This run uses the IHP SG13G2 PDK with a modified .lib file. The gates' delay, capacitance and power values were changed, so the results differ from those of the original IHP SG13G2. The other PDK files (.lef, .gds, wire RC) are unchanged.

--- src/rtl/disp_frame_scheduler.sv ---
// disp_frame_scheduler
//   Shares the four-digit LED display between the UART receive channel and
//   the local error/status source. A frame is accepted over a valid/ready
//   handshake and written one digit per cycle (digit 3 first). It then stays
//   displayed for at least HOLD_CYCLES before the next grant. When both
//   sources request, the source that was not granted last wins.
//
//   Optional feature macro: DISP_IDLE_BLANK_EN
//     When defined, IDLE_CYCLES idle cycles with no request blank the display
//     (four writes of 4'hF). This happens once per idle period.
//
// Ports
//   clk, reset           rising-edge clock, asynchronous active-high reset
//   rx_valid/rx_frame    UART frame request (digit 3 in bits [15:12])
//   rx_ready             combinational accept for the UART source
//   err_valid/err_frame  error/status frame request
//   err_ready            combinational accept for the error source
//   wr_en/wr_addr/wr_char  registered digit write to the LED driver
//   busy                 registered, high in every state except IDLE
//   grant_src            registered, 0 = rx / 1 = err for the last accepted frame
module disp_frame_scheduler #(
    parameter int unsigned HOLD_CYCLES = 1024,
    parameter int unsigned IDLE_CYCLES = 4096
) (
    input  logic        clk,
    input  logic        reset,
    input  logic        rx_valid,
    input  logic [15:0] rx_frame,
    output logic        rx_ready,
    input  logic        err_valid,
    input  logic [15:0] err_frame,
    output logic        err_ready,
    output logic        wr_en,
    output logic [1:0]  wr_addr,
    output logic [3:0]  wr_char,
    output logic        busy,
    output logic        grant_src
);

    localparam int unsigned HW = $clog2(HOLD_CYCLES + 1);

    typedef enum logic [1:0] {
        S_IDLE,
        S_LOAD,
        S_HOLD
`ifdef DISP_IDLE_BLANK_EN
        , S_BLANK
`endif
    } state_t;

    state_t        state, state_n;
    logic [15:0]   frame, frame_n;
    logic [HW-1:0] hold_cnt, hold_cnt_n;
    logic          prefer_err, prefer_err_n;
    logic          grant_src_n;
    logic          wr_en_n;
    logic [1:0]    wr_addr_n;
    logic [3:0]    wr_char_n;
    logic          blank_wr;
    logic          sel_err, take;

`ifdef DISP_IDLE_BLANK_EN
    localparam int unsigned IW = $clog2(IDLE_CYCLES + 1);
    logic [IW-1:0] idle_cnt, idle_cnt_n;
    logic          blanked, blanked_n;
`endif

    // Arbitration: a lone request always wins. With both pending, the
    // round-robin pointer decides.
    always_comb begin
        sel_err   = err_valid && (!rx_valid || prefer_err);
        take      = (state == S_IDLE) && !reset && (rx_valid || err_valid);
        rx_ready  = take && !sel_err;
        err_ready = take && sel_err;
    end

    always_comb begin
        state_n      = state;
        frame_n      = frame;
        hold_cnt_n   = hold_cnt;
        prefer_err_n = prefer_err;
        grant_src_n  = grant_src;
        wr_en_n      = 1'b0;
        wr_addr_n    = '0;
        blank_wr     = 1'b0;
`ifdef DISP_IDLE_BLANK_EN
        idle_cnt_n   = idle_cnt;
        blanked_n    = blanked;
`endif
        case (state)
            S_IDLE: begin
                if (take) begin
                    state_n      = S_LOAD;
                    frame_n      = sel_err ? err_frame : rx_frame;
                    grant_src_n  = sel_err;
                    prefer_err_n = !sel_err;
                    wr_en_n      = 1'b1;
                    wr_addr_n    = 2'd3;
`ifdef DISP_IDLE_BLANK_EN
                    idle_cnt_n   = '0;
                    blanked_n    = 1'b0;
                end else if (!blanked) begin
                    if (idle_cnt == IW'(IDLE_CYCLES - 1)) begin
                        state_n    = S_BLANK;
                        wr_en_n    = 1'b1;
                        wr_addr_n  = 2'd3;
                        blank_wr   = 1'b1;
                        idle_cnt_n = '0;
                        blanked_n  = 1'b1;
                    end else begin
                        idle_cnt_n = idle_cnt + 1'b1;
                    end
`endif
                end
            end
            S_LOAD: begin
                if (wr_addr == 2'd0) begin
                    state_n    = S_HOLD;
                    hold_cnt_n = HW'(HOLD_CYCLES - 1);
                end else begin
                    wr_en_n   = 1'b1;
                    wr_addr_n = wr_addr - 2'd1;
                end
            end
            S_HOLD: begin
                if (hold_cnt == '0) begin
                    state_n = S_IDLE;
                end else begin
                    hold_cnt_n = hold_cnt - 1'b1;
                end
            end
`ifdef DISP_IDLE_BLANK_EN
            S_BLANK: begin
                if (wr_addr == 2'd0) begin
                    state_n = S_IDLE;
                end else begin
                    wr_en_n   = 1'b1;
                    wr_addr_n = wr_addr - 2'd1;
                    blank_wr  = 1'b1;
                end
            end
`endif
            default: state_n = S_IDLE;
        endcase

        // The character is registered together with its address, so it is
        // taken from the next-cycle frame/address.
        wr_char_n = (wr_en_n && !blank_wr) ? frame_n[{wr_addr_n, 2'b00} +: 4] : 4'hF;
    end

    always_ff @(posedge clk or posedge reset) begin
        if (reset) begin
            state      <= S_IDLE;
            frame      <= '0;
            hold_cnt   <= '0;
            prefer_err <= 1'b1;
            grant_src  <= 1'b0;
            wr_en      <= 1'b0;
            wr_addr    <= '0;
            wr_char    <= 4'hF;
            busy       <= 1'b0;
`ifdef DISP_IDLE_BLANK_EN
            idle_cnt   <= '0;
            blanked    <= 1'b0;
`endif
        end else begin
            state      <= state_n;
            frame      <= frame_n;
            hold_cnt   <= hold_cnt_n;
            prefer_err <= prefer_err_n;
            grant_src  <= grant_src_n;
            wr_en      <= wr_en_n;
            wr_addr    <= wr_addr_n;
            wr_char    <= wr_char_n;
            busy       <= (state_n != S_IDLE);
`ifdef DISP_IDLE_BLANK_EN
            idle_cnt   <= idle_cnt_n;
            blanked    <= blanked_n;
`endif
        end
    end

endmodule

--- config.mk ---
export PLATFORM = ihp-sg13g2
export DESIGN_NAME = disp_frame_scheduler
export DESIGN_NICKNAME = d
export VERILOG_FILES = /design/src/rtl/disp_frame_scheduler.sv
export SDC_FILE = /design/constraint.sdc
export NUM_CORES = 1
export LEC_CHECK = 0
export BUFFER_PORTS_ARGS = -buffer_cell sg13g2_buf_4
export CAP_MARGIN = 30
export CELL_PAD_IN_SITES_DETAIL_PLACEMENT = 2
export CELL_PAD_IN_SITES_GLOBAL_PLACEMENT = 2
export CORE_AREA = 18 18 125 128
export CTS_BUF_LIST = sg13g2_buf_16
export DETAILED_ROUTE_END_ITERATION = 10
export DIE_AREA = 0 0 143 146
export GPL_ROUTABILITY_DRIVEN = 0
export LIB_FILES = /design/modified/sg13g2_stdcell_typ_1p20V_25C.lib
export PLACE_DENSITY_LB_ADDON = 0.1
export SETUP_SLACK_MARGIN = 0.4
export SYNTH_ARGS = -nofsm -noshare
export SYNTH_HDL_FRONTEND = slang
export SYNTH_SLANG_ARGS = --single-unit
--- constraint.sdc ---
create_clock -name clk -period 1.2 [get_ports clk]
set_input_delay 0.06 -clock clk [delete_from_list [all_inputs] [get_ports clk]]
set_output_delay 0.06 -clock clk [all_outputs]
set_load 0.1 [all_outputs]
--- ihp-sg13g2_excerpts/config.mk ---
# From ihp-sg13g2/config.mk (excerpt)
# The design's config.mk overrides what is set with ?=.
export DONT_USE_CELLS += \
sg13g2_lgcp_1 \
sg13g2_sighold \
sg13g2_slgcp_1 \
sg13g2_dfrbp_2
export CORE_MARGIN ?= 17.5
export PLACE_DENSITY ?= 0.65
export MIN_ROUTING_LAYER    ?= Metal2
export MAX_ROUTING_LAYER    ?= Metal5
--- ihp-sg13g2_excerpts/tech.lef ---
# From ihp-sg13g2/lef/sg13g2_tech.lef (excerpt)
LAYER Metal1
  TYPE ROUTING ;
  DIRECTION HORIZONTAL ;
  PITCH 0.42 ;
  WIDTH 0.16 ;
END Metal1
LAYER Metal2
  TYPE ROUTING ;
  DIRECTION VERTICAL ;
  PITCH 0.48 ;
  WIDTH 0.20 ;
END Metal2
LAYER Metal3
  TYPE ROUTING ;
  DIRECTION HORIZONTAL ;
  PITCH 0.42 ;
  WIDTH 0.20 ;
END Metal3
LAYER Metal4
  TYPE ROUTING ;
  DIRECTION VERTICAL ;
  PITCH 0.48 ;
  WIDTH 0.20 ;
END Metal4
LAYER Metal5
  TYPE ROUTING ;
  DIRECTION HORIZONTAL ;
  PITCH 0.42 ;
  WIDTH 0.20 ;
END Metal5
# From ihp-sg13g2/lef/sg13g2_stdcell.lef (excerpt)
SITE CoreSite
  CLASS CORE ;
  SIZE 0.48 BY 3.78 ;
END CoreSite
--- ihp-sg13g2_excerpts/setRC.tcl ---
# From ihp-sg13g2/setRC.tcl (excerpt)
# kohm/um and pF/um, for estimates until the routed wires are extracted.
set_layer_rc -layer Metal2 -resistance 2.53519E-03 -capacitance 1.69121E-04
set_layer_rc -layer Metal3 -resistance 1.54329E-03 -capacitance 1.82832E-04
set_layer_rc -layer Metal4 -resistance 6.31424E-04 -capacitance 1.66454E-04
set_layer_rc -layer Metal5 -resistance 6.84051E-04 -capacitance 8.57431E-05
set_wire_rc -signal -resistance 2.07259E-03 -capacitance 1.73072E-04
set_wire_rc -clock -resistance 2.48603E-03 -capacitance 1.44812E-04
--- ihp-sg13g2_excerpts/modified/cells.lib ---
/* modified .lib (not the original values) */
/* Excerpt of the modified library that the flow read. It holds, for a selection of cell families,
   the type with the most total area after synthesis of the first run. Some cells of the worst setup
   path after layout of the first run are included. Some of that path's arcs have their delay table,
   with only the index points near the path's slews and loads. Further tables are examples, with
   their first few index points only. Everything else is left out. */
/* /design/modified/sg13g2_stdcell_typ_1p20V_25C.lib (modified) */
library (sg13g2_stdcell_typ_1p20V_25C) {
  delay_model : table_lookup;
  capacitive_load_unit (1,pf);
  leakage_power_unit : "1pW";
  time_unit : "1ns";
  voltage_unit : "1V";
  input_threshold_pct_fall : 50;
  input_threshold_pct_rise : 50;
  nom_voltage : 1.2;
  output_threshold_pct_fall : 50;
  output_threshold_pct_rise : 50;
  slew_lower_threshold_pct_fall : 20;
  slew_lower_threshold_pct_rise : 20;
  slew_upper_threshold_pct_fall : 80;
  slew_upper_threshold_pct_rise : 80;
  power_lut_template (POWER_7x7ds1) {
    variable_1 : input_transition_time;
    variable_2 : total_output_net_capacitance;
  }
  lu_table_template (TIMING_DELAY_7x7ds1) {
    variable_1 : input_net_transition;
    variable_2 : total_output_net_capacitance;
  }
  power_lut_template (passive_POWER_7x1ds1) {
    variable_1 : input_transition_time;
  }
  cell (sg13g2_a21oi_1) {
    area : 9.072;
    cell_leakage_power : 156.833;
    pin (Y) {
      direction : "output";
      function : "!((A1*A2)+B1)";
      max_capacitance : 0.3;
      timing () {
        related_pin : "A1";
        timing_sense : negative_unate;
        timing_type : combinational;
        cell_rise (TIMING_DELAY_7x7ds1) {
          index_1 ("0.0186, 0.0966, 0.174");
          index_2 ("0.001, 0.0234");
          values ( \
            "0.0727108, 0.27699", \
            "0.112604, 0.327301", \
            "0.134442, 0.369601" \
          );
        }
      }
    }
    pin (A1) {
      direction : "input";
      capacitance : 0.00265225;
      rise_capacitance : 0.00262761;
      fall_capacitance : 0.00267689;
    }
    pin (A2) {
      direction : "input";
      capacitance : 0.00268355;
      rise_capacitance : 0.00272432;
      fall_capacitance : 0.00264278;
    }
    pin (B1) {
      direction : "input";
      capacitance : 0.0025329;
      rise_capacitance : 0.00259494;
      fall_capacitance : 0.00247086;
    }
  }
  cell (sg13g2_and2_1) {
    area : 9.072;
    cell_leakage_power : 172.013;
    pin (X) {
      direction : "output";
      function : "(A*B)";
      max_capacitance : 0.3;
      timing () {
        related_pin : "A";
        timing_sense : positive_unate;
        timing_type : combinational;
        cell_rise (TIMING_DELAY_7x7ds1) {
          index_1 ("0.0186, 0.0966, 0.174");
          index_2 ("0.001, 0.0234, 0.039");
          values ( \
            "0.0848608, 0.172905, 0.228845", \
            "0.126064, 0.215354, 0.271196", \
            "0.153102, 0.24345, 0.299581" \
          );
        }
      }
    }
    pin (A) {
      direction : "input";
      capacitance : 0.00251713;
      rise_capacitance : 0.00251893;
      fall_capacitance : 0.00251533;
    }
    pin (B) {
      direction : "input";
      capacitance : 0.00251076;
      rise_capacitance : 0.0025636;
      fall_capacitance : 0.00245791;
    }
  }
  cell (sg13g2_buf_1) {
    area : 7.2576;
    cell_leakage_power : 198.571;
    pin (X) {
      direction : "output";
      function : "A";
      max_capacitance : 0.3;
      timing () {
        related_pin : "A";
        timing_sense : positive_unate;
        timing_type : combinational;
        cell_rise (TIMING_DELAY_7x7ds1) {
          index_1 ("0.0186, 0.0966, 0.174");
          index_2 ("0.001, 0.0234, 0.039");
          values ( \
            "0.0442338, 0.10263, 0.141413", \
            "0.0738471, 0.132813, 0.171659", \
            "0.0923713, 0.151993, 0.190765" \
          );
        }
      }
    }
    pin (A) {
      direction : "input";
      capacitance : 0.00190125;
      rise_capacitance : 0.00192589;
      fall_capacitance : 0.0018766;
    }
  }
  cell (sg13g2_dfrbpq_1) {
    area : 48.9888;
    cell_leakage_power : 612.619;
    pin (Q) {
      direction : "output";
      function : "IQ";
      max_capacitance : 0.3;
      timing () {
        related_pin : "CLK";
        timing_sense : non_unate;
        timing_type : rising_edge;
        cell_fall (TIMING_DELAY_7x7ds1) {
          index_1 ("0.0186, 0.0966, 0.174");
          index_2 ("0.001, 0.0234");
          values ( \
            "0.151199, 0.204936", \
            "0.188056, 0.241916", \
            "0.212833, 0.266665" \
          );
        }
      }
    }
    pin (CLK) {
      direction : "input";
      capacitance : 0.00196647;
      rise_capacitance : 0.00210824;
      fall_capacitance : 0.00180108;
      internal_power () {
        rise_power (passive_POWER_7x1ds1) {
          index_1 ("0.0186, 0.0966, 0.174");
          values ( \
            "0.0114887, 0.0110869, 0.0111144" \
          );
        }
      }
    }
    pin (D) {
      direction : "input";
      capacitance : 0.00100793;
      rise_capacitance : 0.00100077;
      fall_capacitance : 0.0010151;
    }
    pin (RESET_B) {
      direction : "input";
      capacitance : 0.00361153;
      rise_capacitance : 0.00361858;
      fall_capacitance : 0.00360565;
    }
    ff (IQ,IQN) {
      clear : "RESET_B'";
      clocked_on : "CLK";
      next_state : "D";
    }
  }
  cell (sg13g2_inv_1) {
    area : 5.4432;
    cell_leakage_power : 66.7834;
    pin (Y) {
      direction : "output";
      function : "!(A)";
      max_capacitance : 0.3;
    }
    pin (A) {
      direction : "input";
      capacitance : 0.0025807;
      rise_capacitance : 0.00262728;
      fall_capacitance : 0.00253414;
    }
  }
  cell (sg13g2_inv_2) {
    area : 7.2576;
    pin (Y) {
      direction : "output";
      function : "!(A)";
      max_capacitance : 0.6;
      timing () {
        related_pin : "A";
        timing_sense : negative_unate;
        timing_type : combinational;
        cell_fall (TIMING_DELAY_7x7ds1) {
          index_1 ("0.0966, 0.174, 0.3294");
          index_2 ("0.001, 0.0468");
          values ( \
            "0.0489319, 0.167666", \
            "0.0614359, 0.216202", \
            "0.0771239, 0.288683" \
          );
        }
      }
    }
    pin (A) {
      direction : "input";
      capacitance : 0.00510739;
      rise_capacitance : 0.00519876;
      fall_capacitance : 0.00501602;
    }
  }
  cell (sg13g2_mux2_1) {
    area : 18.144;
    cell_leakage_power : 367.045;
    pin (X) {
      direction : "output";
      function : "(!S*A0)+(S*A1)";
      max_capacitance : 0.3;
      timing () {
        related_pin : "A0";
        timing_sense : positive_unate;
        timing_type : combinational;
        cell_fall (TIMING_DELAY_7x7ds1) {
          index_1 ("0.0186, 0.0966");
          index_2 ("0.001, 0.0234");
          values ( \
            "0.117594, 0.207655", \
            "0.155827, 0.247208" \
          );
        }
      }
      internal_power () {
        related_pin : "S";
        rise_power (POWER_7x7ds1) {
          index_1 ("0.0186, 0.0966");
          index_2 ("0.001, 0.0234, 0.039");
          values ( \
            "0.00726142, 0.0075659, 0.0075879", \
            "0.00718834, 0.00747738, 0.0075241" \
          );
        }
      }
    }
    pin (A0) {
      direction : "input";
      capacitance : 0.00255811;
      rise_capacitance : 0.00259717;
      fall_capacitance : 0.00251903;
    }
    pin (A1) {
      direction : "input";
      capacitance : 0.00265384;
      rise_capacitance : 0.00269275;
      fall_capacitance : 0.00261493;
    }
    pin (S) {
      direction : "input";
      capacitance : 0.00464629;
      rise_capacitance : 0.00468886;
      fall_capacitance : 0.00460371;
    }
  }
  cell (sg13g2_nand2b_1) {
    area : 9.072;
    cell_leakage_power : 244.374;
    pin (Y) {
      direction : "output";
      function : "!(!A_N*B)";
      max_capacitance : 0.3;
      timing () {
        related_pin : "A_N";
        timing_sense : positive_unate;
        timing_type : combinational;
        cell_rise (TIMING_DELAY_7x7ds1) {
          index_1 ("0.0186, 0.0966, 0.174");
          index_2 ("0.001, 0.0234");
          values ( \
            "0.0651124, 0.146954", \
            "0.106801, 0.189356", \
            "0.133094, 0.216404" \
          );
        }
      }
    }
    pin (A_N) {
      direction : "input";
      capacitance : 0.00206281;
      rise_capacitance : 0.00209033;
      fall_capacitance : 0.00203528;
    }
    pin (B) {
      direction : "input";
      capacitance : 0.00278334;
      rise_capacitance : 0.00289221;
      fall_capacitance : 0.00267448;
    }
  }
  cell (sg13g2_nor3_1) {
    area : 9.072;
    cell_leakage_power : 128.364;
    pin (Y) {
      direction : "output";
      function : "!(A+B+C)";
      max_capacitance : 0.3;
      timing () {
        related_pin : "A";
        timing_sense : negative_unate;
        timing_type : combinational;
        cell_rise (TIMING_DELAY_7x7ds1) {
          index_1 ("0.0186, 0.0966");
          index_2 ("0.001, 0.0234, 0.039");
          values ( \
            "0.0683223, 0.245286, 0.366806", \
            "0.0910826, 0.269656, 0.391557" \
          );
        }
      }
    }
    pin (A) {
      direction : "input";
      capacitance : 0.00295076;
      rise_capacitance : 0.00291073;
      fall_capacitance : 0.00299078;
    }
    pin (B) {
      direction : "input";
      capacitance : 0.00296181;
      rise_capacitance : 0.0029524;
      fall_capacitance : 0.00297124;
    }
    pin (C) {
      direction : "input";
      capacitance : 0.00284078;
      rise_capacitance : 0.00291666;
      fall_capacitance : 0.00276491;
    }
  }
  cell (sg13g2_o21ai_1) {
    area : 9.072;
    cell_leakage_power : 203.89;
    pin (Y) {
      direction : "output";
      function : "!((A1+A2)*B1)";
      max_capacitance : 0.3;
      timing () {
        related_pin : "A1";
        timing_sense : negative_unate;
        timing_type : combinational;
        cell_rise (TIMING_DELAY_7x7ds1) {
          index_1 ("0.0186, 0.0966, 0.174");
          index_2 ("0.001, 0.0234, 0.039");
          values ( \
            "0.0741941, 0.248226, 0.367392", \
            "0.105837, 0.284196, 0.403676", \
            "0.126411, 0.314979, 0.434897" \
          );
        }
      }
      internal_power () {
        related_pin : "B1";
        rise_power (POWER_7x7ds1) {
          index_1 ("0.0186, 0.0966, 0.174");
          index_2 ("0.001, 0.0234, 0.039");
          values ( \
            "0.00124282, 0.0016197, 0.00161411", \
            "0.00113027, 0.00144649, 0.00147509", \
            "0.00123908, 0.00134034, 0.0014404" \
          );
        }
      }
    }
    pin (A1) {
      direction : "input";
      capacitance : 0.0032704;
      rise_capacitance : 0.00336025;
      fall_capacitance : 0.00318055;
    }
    pin (A2) {
      direction : "input";
      capacitance : 0.00324038;
      rise_capacitance : 0.00342171;
      fall_capacitance : 0.00305905;
    }
    pin (B1) {
      direction : "input";
      capacitance : 0.00311334;
      rise_capacitance : 0.00320063;
      fall_capacitance : 0.00302605;
    }
  }
  cell (sg13g2_or3_1) {
    area : 12.7008;
    cell_leakage_power : 173.131;
    pin (X) {
      direction : "output";
      function : "(A+B+C)";
      max_capacitance : 0.3;
      timing () {
        related_pin : "A";
        timing_sense : positive_unate;
        timing_type : combinational;
        cell_fall (TIMING_DELAY_7x7ds1) {
          index_1 ("0.0186, 0.0966");
          index_2 ("0.001, 0.0234");
          values ( \
            "0.192799, 0.301468", \
            "0.231961, 0.340854" \
          );
        }
      }
    }
    pin (A) {
      direction : "input";
      capacitance : 0.00262017;
      rise_capacitance : 0.00263086;
      fall_capacitance : 0.0026095;
    }
    pin (B) {
      direction : "input";
      capacitance : 0.00255291;
      rise_capacitance : 0.00259002;
      fall_capacitance : 0.00251579;
    }
    pin (C) {
      direction : "input";
      capacitance : 0.00242711;
      rise_capacitance : 0.00252438;
      fall_capacitance : 0.00232985;
    }
  }
  cell (sg13g2_or4_1) {
    area : 14.5152;
    pin (X) {
      direction : "output";
      function : "(A+B+C+D)";
      max_capacitance : 0.3;
      timing () {
        related_pin : "C";
        timing_sense : positive_unate;
        timing_type : combinational;
        cell_fall (TIMING_DELAY_7x7ds1) {
          index_1 ("0.0186, 0.0966");
          index_2 ("0.001, 0.0234");
          values ( \
            "0.241045, 0.366672", \
            "0.278204, 0.404757" \
          );
        }
      }
    }
    pin (A) {
      direction : "input";
      capacitance : 0.00261373;
      rise_capacitance : 0.00262703;
      fall_capacitance : 0.00260043;
    }
    pin (B) {
      direction : "input";
      capacitance : 0.00252212;
      rise_capacitance : 0.00255757;
      fall_capacitance : 0.00248668;
    }
    pin (C) {
      direction : "input";
      capacitance : 0.00248903;
      rise_capacitance : 0.00254052;
      fall_capacitance : 0.00243755;
    }
    pin (D) {
      direction : "input";
      capacitance : 0.00240611;
      rise_capacitance : 0.00251144;
      fall_capacitance : 0.00230079;
    }
  }
  cell (sg13g2_xnor2_1) {
    area : 14.5152;
    cell_leakage_power : 222.034;
    pin (Y) {
      direction : "output";
      function : "!(A^B)";
      max_capacitance : 0.3;
      timing () {
        related_pin : "A";
        timing_sense : non_unate;
        timing_type : combinational;
        cell_rise (TIMING_DELAY_7x7ds1) {
          index_1 ("0.0186, 0.0966, 0.174");
          index_2 ("0.001, 0.0234");
          values ( \
            "0.0679951, 0.233019", \
            "0.102422, 0.273229", \
            "0.123809, 0.307959" \
          );
        }
      }
    }
    pin (A) {
      direction : "input";
      capacitance : 0.004385;
      rise_capacitance : 0.00441088;
      fall_capacitance : 0.00435911;
    }
    pin (B) {
      direction : "input";
      capacitance : 0.00396888;
      rise_capacitance : 0.0039855;
      fall_capacitance : 0.00395227;
    }
  }
}
# results with the modified .lib
# ---- Yosys cells after proc, flatten, opt, wreduce, memory -nomap -nowiden
# Cells that the tools add are included.
dict set report classes {
  n_addsub 2
  mul 0
  div_mod_pow 0
  n_lt_le_gt_ge 0
  eq_ne 4
  n_shift 1
  n_mux 17
  bitwise 0
  reduce_logical 17
}
# cell count
set op_table {}
lappend op_table {{$mux 16} 3}
lappend op_table {{$mux 11} 2}
lappend op_table {{$pmux 11 s2} 1}
lappend op_table {{$shiftx 16x5->4} 1}
lappend op_table {{$logic_not 11->1} 1}
lappend op_table {{$sub 11x1->11 const B} 1}
lappend op_table {{$mux 2} 5}
lappend op_table {{$pmux 2 s3} 1}
lappend op_table {{$logic_and 1x1->1} 5}
lappend op_table {{$logic_not 2->1} 2}
lappend op_table {{$mux 4} 1}
lappend op_table {{$ne 2x2->1 const B} 2}
lappend op_table {{$pmux 2 s2} 1}
lappend op_table {{$reduce_bool 2->1} 2}
lappend op_table {{$logic_not 1->1} 3}
lappend op_table {{$reduce_and 3->1} 1}
lappend op_table {{$eq 2x1->1 const B} 1}
lappend op_table {{$eq 2x2->1 const B} 1}
lappend op_table {{$logic_or 1x1->1} 2}
lappend op_table {{$mux 1} 2}
lappend op_table {{$pmux 1 s2} 1}
lappend op_table {{$reduce_and 2->1} 1}
lappend op_table {{$sub 2x1->2 const B} 1}
dict set report totals {
  register_bits 39
  latchBits 0
  mem_bits_rw 0
  romBits 0
  in_bits 36
  output_inout_bits 11
  mem_count 0
}

# ---- Logic depth before layout (Yosys ltp)
# Gate-level depths: netlist of the first run.
dict set report depth {
  ltp_word 8
  mapped_depth 7
  ltp_nobuf 5
}

# ---- Least setup slack after synthesis of the first run
# OpenSTA, ideal clock, no wires.
dict set report synth_path {
  path_kind {register -> register}
  start {register, netlist name wr_en}
  end {register grant_src}
  arrival_ns 1.673
  path_slack_ns -0.600
  path_stages_with_launch 6
  n_path_buf 1
  period_less_slack_ns 1.800
  cell_sequence {dfrbpq_1 -> nor3_1 -> nor2b_1 -> buf_2 -> and2_1 -> a21o_1}
}
# item line
set synth_lines {}
lappend synth_lines {{end signal, assigned} 171} ;# grant_src <= grant_src_n;
lappend synth_lines {{end, declared} 37} ;# output logic grant_src

# ---- Final worst setup path of the first run
dict set report layout_path {
  start {register hold_cnt[2]}
  end {register hold_cnt[0]}
}
dict set report layout_between {
  elab_chain_len 3
}
# item line
set layout_lines {}
lappend layout_lines {{start, declared} 53} ;# logic [HW-1:0] hold_cnt, hold_cnt_n;
lappend layout_lines {{start signal, assigned} 169} ;# hold_cnt <= hold_cnt_n;
lappend layout_lines {{$logic_not 11->1} 126} ;# if (hold_cnt == '0) begin
lappend layout_lines {{$ne 2x2->1 (no source line)} -}
lappend layout_lines {{$reduce_and 3->1 (no source line)} -}
# Every way passes these cells.
# A chain may end at the register's enable or synchronous reset.

# ---- Use of the excerpt's cells after synthesis of the first run
# lib_cell count total_area_um2
set synth_cells_by_type {}
lappend synth_cells_by_type {dfrbpq_1 34 1665.6}
lappend synth_cells_by_type {mux2_1 30 544.3}
lappend synth_cells_by_type {o21ai_1 14 127.0}
lappend synth_cells_by_type {a21oi_1 12 108.9}
lappend synth_cells_by_type {nor3_1 12 108.9}
lappend synth_cells_by_type {inv_1 12 65.3}
lappend synth_cells_by_type {nand2b_1 7 63.5}
lappend synth_cells_by_type {or3_1 3 38.1}
lappend synth_cells_by_type {buf_1 4 29.0}
lappend synth_cells_by_type {or4_1 2 29.0}
lappend synth_cells_by_type {and2_1 2 18.1}
lappend synth_cells_by_type {xnor2_1 1 14.5}
lappend synth_cells_by_type {inv_2 1 7.3}
lappend synth_cells_by_type {{other types (13)} 49 517.0}
lappend synth_cells_by_type {{all cells} 183 3336.6}

# ---- Worst setup path after layout of the first run, arc by arc
# Extracted parasitics: loads include the wires, and delays are computed at the effective capacitance, not at the whole load.
dict set report layout_launch {
  path_kind {register -> register}
  launch_clk_at_ns 0.1305
}
# lib_cell arc edge_in_out wire_delay_in_ns in_slew_ns fanout load_cap_pF cell_delay_ns out_arrival_ns
set layout_path_arcs {}
lappend layout_path_arcs {dfrbpq_1 CLK->Q rise->fall 0.0000 0.0183 2 0.0061 0.1633 0.2938}
lappend layout_path_arcs {or3_1 A->X fall->fall 0.0000 0.0275 2 0.0111 0.2464 0.5402}
lappend layout_path_arcs {or4_1 C->X fall->fall 0.0002 0.0833 2 0.0080 0.3113 0.8517}
lappend layout_path_arcs {o21ai_1 A1->Y fall->rise 0.0001 0.0813 2 0.0133 0.1971 1.0489}
lappend layout_path_arcs {inv_2 A->Y rise->fall 0.0001 0.1827 2 0.0074 0.0842 1.1332}
lappend layout_path_arcs {mux2_1 A0->X fall->fall 0.0001 0.0597 1 0.0023 0.1431 1.2763}
dict set report layout_path_end {
  arrival_ns 1.2764
  t_required_ns 1.2114
  path_slack_ns -0.0649
}

# results with the modified .lib
==> results of run 1 <==
==> metrics by stage <==
step	utilization	instance area, um2	setup TNS, ps
after detailed placement	0.3787	4271	-226.9
after global placement	0.3787	4271	-2.922
final	0.4865	5487	-402.3
after floorplan	-	3407	-535.6
after global routing	0.4865	5487	-1095
after CTS	0.4628	5220	-213.9
==> cell usage in the layout, fill, tap and decap left out, types with 4 or more instances in the layout <==
| cell | synthesis | final |
|---|---|---|
| inv_1 | 12 | 16 |
| or2_1 | 4 | 4 |
| buf_1 | 4 | 52 |
| a221oi_1 | 7 | 7 |
| o21ai_1 | 14 | 14 |
| nand2b_1 | 7 | 5 |
| mux2_1 | 30 | 30 |
| buf_2 | 2 | 13 |
| a21o_1 | 8 | 8 |
| dfrbpq_1 | 34 | 28 |
| buf_8 | 0 | 16 |
| nor2_1 | 9 | 4 |
| buf_4 | 2 | 45 |
| nor3_1 | 12 | 9 |
| a21oi_2 | 0 | 6 |
| dfrbpq_2 | 0 | 6 |
| buf_16 | 0 | 12 |
| nor2_2 | 0 | 5 |
| nand2_1 | 5 | 4 |
| a21oi_1 | 12 | 6 |
==> critical path, delay by kind of cell (launching register included) <==
kind	cells	cell delay, ps
AO/OA/AOI/OAI	1	200
multiplexers	1	140
buffers and inverters	1	80
flip-flops	1	160
AND/OR/NAND/NOR	2	560
==> power by group through the flow <==
stage	Combinational, mW	Sequential, mW	Clock (mW)
6_report	2.31	2.37	1.51
5_1_grt	2.48	2.41	1.58
4_1_cts	2.08	2.37	1.53
3_5_place_dp	1.73	2.37	0
3_3_place_gp	1.68	2.37	0
2_1_floorplan	0.903	2.57	0
==> final cells by class <==
| cell class | count | area [um2] | area share |
|---|---|---|---|
| inverters | 13 | 81.65 | 0.01488 |
| flip-flops and latches | 34 | 1677 | 0.3056 |
| repair buffers | 129 | 1662 | 0.3029 |
| multi-input cells | 128 | 1620 | 0.2953 |
| clock inverters | 7 | 38.10 | 0.006944 |
| clock buffers | 9 | 408.2 | 0.07440 |
==> how the worst max path moves through the flow <==
stage                        to   startpoint  depth (start not counted)
finish              hold_cnt[0]  hold_cnt[2]                          5
global route        hold_cnt[0]  hold_cnt[2]                          5
CTS                 hold_cnt[9]  hold_cnt[3]                          5
detailed placement  hold_cnt[8]  hold_cnt[2]                          6
global placement    hold_cnt[0]  hold_cnt[1]                          5
floorplan             grant_src        wr_en                          5
==> per-layer routing <==
metal   GRT usage  up-vias
Metal1          -      959
Metal2     0.1696      855
Metal3    0.08927       45
Metal4   0.001732        0
Metal5          0        -
==> cells by family after synthesis <==
logic type / synth area share
mux: 0.1631
xor+xnor: 0.004350
flops: 0.4992
simple gates: 0.1474
compound gates: 0.1414
buf+inv: 0.04459
==> repair_timing <==
action | CTS | global route
hold endpoints to repair | 0 | 0
endpoints found under the setup margin | 36 | 36
pin swaps | 19 | 24
setup buffers | 27 | 16
gates cloned | 0 | 0
gates resized for setup | 45 | 21
hold buffers | 0 | 0
==> sequential cells by signal, indices dropped and copies added (netlist names) <==
name and flops:
prefer_err 1, grant_src 1, wr_en 1, frame 12, hold_cnt 11, wr_char 4, busy 1, state 1
wr_addr 2
==> results.md, run 1 <==
- Synth Warn #: 1
- Area Overhead vs Synth: 64.44%
- Crit share post-route: 1.054
- Diode count: 0
- Comb pwr share: 0.374
- P_leak: 624.0 nW
- # IOs: 47
- Status: complete, but fails checks
- Metal3 WL post-DR: 3577 um
- RSZ-0062 raised after global routing: true
- Clock latency on the worst-skew pair: 130 ps
- Crit Reg-Reg Startpoint: hold_cnt[2]
- Sequential power share: 0.383
- Max-fanout violation count: 0
- Largest net degree at the start of global routing: 9
- CTS H-tree depth: 3
- Failing checks: setup timing
- Final Skew: between 4 and 5 ps
- Post-route minimum period: 1265 ps
- Nets: 351
- Worst Hold Class: input pin to asynchronous set/reset pin
- Ordered list of cells on the worst path: or3_1, or4_1, o21ai_1, inv_2, mux2_1
- PD cells: 1127 nW/um2
- Yosys reg bits: 34
- Post-synth top area share: 0.4992
- Gate count of the mapped netlist: 183
- Die ar.: 20880 um2
- Critical R2R Capture: hold_cnt[0]
- Metal4 WL: 404 um
- Vias: 1859
- R2R Setup Slk: -60 ps
- Final WL: 9878 um
- Crit path kind: flip-flop to flip-flop
- Most frequent cells after synthesis: dfrbpq_1 (34), mux2_1 (30), o21ai_1 (14)
- CP max stage delay: 310 ps
- Site row count: 28
- Switching Share: 0.2793
- Syn Area/Cell: 18.23 um2
- Req. time, crit path: 1210 ps
- Tap cells: 0
- Drt drc: 0
- Max-slew violations: 0
- Leading area contributor after synthesis: dfrbpq_1
- Slowest CP cell: or4_1
- GRT Util Overall: 0.06313
- Starting density of the core: 0.2958
- Post-synth cell types: 26
- Vias per cell: 5.809
- Proportion of layout cells with a drive suffix above 1: 0.3688
- Initial antenna violation count: 0
- Switching power total: 1.727 mW
- Clock Sinks: 34
- Vias in the first global route: 1996
- Pre-Repair DR Iteration Count: 4
- Overflow after GRT: 0
- Mapped cell area: 3337 um2
- Routed WL per cell: 30.87 um
- Syn Nets: 219
- CTS tree: done
- Depth of the worst register-to-register path: 5
- Worst setup margin: -64.92 ps
- Worst-path clk slew: approximately 20 ps
- Die width: 143 um
- Actual slew at the worst max-slew pin: 249.9 ps
- Arr. time, crit path: 1280 ps
- Int Power: ~4.5 mW
- Core ar.: 11280 um2
- Max cap viols: 0
- Seq/Total Area, Yosys: 0.4992
- Startpoint Class: flip-flop
- CP Capture Type: flip-flop
- Fillers: 709
- Worst vdd ir: 14.96 mV
- Worst hold slack: 222.5 ps
- Port-buffer cells: 46
- Cts bufs inserted: 9
- Max Buffers Root-to-Sink: 2
- Setup Viol. Count Final: 11
- Hpwl dp: 6665 um
- Primary FF master, synth: dfrbpq_1
- Clk network pwr share: 0.244
- Metal2 Routed Length: 5896 um
- Critical path fanouts, max: 2
- Top-count cell post-synth: dfrbpq_1
- Final hold vios: 0
- Clk root buf: buf_16
- Fmax: 0.7906 GHz
- Initial DRC Count: 95
- Die Y: 146 um
- Final Power: 6.184 mW
- Fin cells: 320
- Max_slew headroom: 0.9003
- Largest cells by area after synthesis: dfrbpq_1 (50%), mux2_1 (16%), o21ai_1 (3.8%), a21oi_1 (3.3%), nor3_1 (3.3%)
- Uppermost layer routed: Metal4
- Dpl ws: -70.66 ps
- Post-DRT Antenna Nets: 0
- DP Cell Count: 261
- First-pass GRT wire length: approximately 14000 um
(Power assumes the default switching activity.)
==> run 2: changes to the inputs <==
--- a/config.mk
+++ b/config.mk
@@ -6,11 +6,11 @@
 export NUM_CORES = 1
 export LEC_CHECK = 0
 export BUFFER_PORTS_ARGS = -buffer_cell sg13g2_buf_4
-export CAP_MARGIN = 30
+export CAP_MARGIN = 10
 export CELL_PAD_IN_SITES_DETAIL_PLACEMENT = 2
 export CELL_PAD_IN_SITES_GLOBAL_PLACEMENT = 2
 export CORE_AREA = 18 18 125 128
-export CTS_BUF_LIST = sg13g2_buf_16
+export CTS_BUF_LIST = sg13g2_buf_8
 export DETAILED_ROUTE_END_ITERATION = 10
 export DIE_AREA = 0 0 143 146
 export GPL_ROUTABILITY_DRIVEN = 0
==> constraint.sdc (replaced) <==
create_clock -name clk -period 1.2 [get_ports clk]
set_input_delay 0.06 -clock clk [delete_from_list [all_inputs] [get_ports clk]]
set_output_delay 0.06 -clock clk [all_outputs]
set_load 0.005 [all_outputs]
# results with the modified .lib
==> run 2 against run 1 <==
Compared with the run above:
- the flow still finishes with violations (setup timing)
- clock power down 41%
- non-clock buffer count is 8 lower
- setup slack gained 36 ps
- sequential cell count unchanged
- via count down 3.7%
- first-iteration DRC count rose by 9.5%
- critical path depth did not move
- core utilization down 3.3 points
- design area fell by 6.8%
- routed wire length is 5.5% lower
- die area unchanged
- largest power group unchanged
- highest routed layer unchanged
==> results.md, run 2 (same netlist as run 1, synthesis figures left out) <==
- Max-fanout violation count: 0 (unchanged)
- P_leak: 640.7 nW (+2.7%)
- Clk root buf: buf_8
- Commonest cells after routing, fill and taps aside: buf_4 (48), buf_1 (48), mux2_1 (30)
- Switching power total: 1.213 mW (-30%)
- Crit path kind: flip-flop to flip-flop
- Max reg flops: 12 (unchanged)
- CTS H-tree depth: 3 (unchanged)
- Hpwl dp: 6842 um (+2.6%)
- Post-route minimum period: 1229 ps (-36.27 ps)
- Diode count: 0 (unchanged)
- R2R Setup Slk: -30 ps (+40 ps)
- Max Buffers Root-to-Sink: 2 (unchanged)
- Max-slew violations: 0 (unchanged)
- Cts bufs inserted: 9 (unchanged)
- Tap cells: 0 (unchanged)
- Sequential power share: 0.470 (+0.087)
- Final Skew: 2.191 ps (-2.063 ps)
- Max_slew headroom: 0.9078 (+0.007491)
- Initial antenna violation count: 0 (unchanged)
- Routed WL per cell: 30.03 um (-2.7%)
- Largest net degree at the start of global routing: 9 (unchanged)
- Worst-path clk slew: 20 ps (about the same)
- Site row count: 28 (unchanged)
- Crit Reg-Reg Startpoint: hold_cnt[1]
- Drt drc: 0 (unchanged)
- Worst setup margin: -28.65 ps (+36.27 ps)
- Core ar.: 11280 um2 (unchanged)
- # IOs: 47 (unchanged)
- First-pass GRT wire length: 13940 um (-3.5%)
- Int Power: 3.812 mW (-14%)
- Critical R2R Capture: hold_cnt[0]
- PD cells: 983.3 nW/um2 (-13%)
- Overflow after GRT: 0 (unchanged)
- Fmax: 0.8139 GHz (+3.0%)
- Area Overhead vs Synth: 53.18%
- Post-DRT Antenna Nets: 0 (unchanged)
- Clock latency on the worst-skew pair: 140 ps (about the same)
- Actual slew at the worst max-slew pin: 231.1 ps (-18.78 ps)
- Starting density of the core: 0.2958 (unchanged)
- GRT Util Overall: 0.06187 (-0.001256)
- CP Capture Type: flip-flop
- Depth of the worst register-to-register path: 5 (unchanged)
- Switching Share: 0.2413 (-0.03795)
- Crit share post-route: 1.024 (-0.03022)
- Dpl cell area: 4238 um2 (-0.76%)
- Setup Viol. Count Final: 3 (-8)
- Final Util: 0.4532 (-0.03330)
- Initial DRC Count: 104 (+9.5%)
- Regs by FF count: frame (12), hold_cnt (11), wr_char (4)
- Clock Sinks: 34 (unchanged)
- Die width: 143 um (unchanged)
- Worst Hold Class: input pin to asynchronous set/reset pin
- Req. time, crit path: 1220 ps (about the same)
- Arr. time, crit path: 1250 ps (-30 ps)
- Comb pwr share: 0.353 (-0.021)
- Die ar.: 20880 um2 (unchanged)
- Vias in the first global route: 1925 (-3.6%)
- Startpoint Class: flip-flop
- Die Y: 146 um (unchanged)
- Setup tns final: -41.60 ps (+360.7 ps)
- Max cap viols: 0 (unchanged)
- Vias per cell: 5.756 (-0.93%)
- Worst hold slack: 180.7 ps (-41.75 ps)
- Status: complete, but fails checks
- Clk network pwr share: 0.177 (-0.067)
- Final hold vios: 0 (unchanged)
- Biggest register: frame
- Worst vdd ir: 7.104 mV (-53%)
- Pre-Repair DR Iteration Count: 4 (unchanged)
- CTS tree: done
- Final WL: 9339 um (-5.5%)
- CP startpoint: hold_cnt[1]
- Proportion of layout cells with a drive suffix above 1: 0.3601 (-0.008621)
- Post-layout instance area: 5111 um2 (-6.8%)
- Failing checks: setup timing
- Critical path fanouts, max: 2 (unchanged)
- Vias: 1790 (-3.7%)
- Nets: 343 (-2.3%)
- Final Power: 5.026 mW (-19%)
- CP Capture Point: hold_cnt[0]
- RSZ-0062 raised after global routing: true
- Port-buffer cells: 46 (unchanged)
## run 2: changes by cell type in the layout (fill, tap and decap cells not counted), moves of 3 or more
cell / before / now
buf_16: 12 / 2
buf_1: 52 / 48
buf_4: 45 / 48
buf_8: 16 / 19
## run 2: per-stage QoR
step | instances | setup slack [ps]
4_1_cts | 297 | -5.422
6_report | 311 | -28.65
5_1_grt | 311 | -94.60
3_3_place_gp | 258 | -3.678
3_5_place_dp | 258 | -49.75
2_1_floorplan | 183 | 10.14
## run 2: timing repair
action	in CTS	in global routing
pin swaps	19	20
resized for setup	37	25
endpoints found under the hold margin	0	0
setup endpoints to repair	36	36
setup buffers	24	14
hold buffers	0	0
## run 2: power by group through the flow
stage / Combinational, mW / Sequential, mW / Clock, mW
after floorplan: 0.716 / 2.33 / 0
after global placement: 1.21 / 2.35 / 0
after detailed placement: 1.26 / 2.36 / 0
after CTS: 1.53 / 2.36 / 0.911
after global routing: 1.94 / 2.41 / 0.959
final: 1.77 / 2.36 / 0.889
## run 2: cell type report
cell class,instances,area [um2]
clock inverter,6,32.66
multi-input combinational,128,1626
timing repair buffer,121,1490
inverter,13,76.20
clock buffer,9,212.3
fill,722,6167
sequential,34,1675
## run 2: critical path, stage by stage (launching register included)
cell	delay, ps
dfrbpq_1	170
or3_1	230
or4_1	290
o21ai_1	170
inv_2	100
mux2_1	150
## run 2: routing by layer
metal | wire [um] | up-vias | track usage
Metal1 | - | 938 | -
Metal5 | 0 | - | 0
Metal4 | 162 | 0 | 0.001083
Metal3 | 3672 | 27 | 0.08962
Metal2 | 5504 | 825 | 0.1641
## run 2: worst min path at each step
stage / endpoint / depth (start not counted) / slack, ps
final: wr_char[0] / 2 / 180
after global routing: wr_char[2] / 2 / 170
after CTS: wr_char[0] / 2 / 160
after detailed placement: busy / 1 / 270
after global placement: busy / 1 / 270
after floorplan: busy / 0 / 210
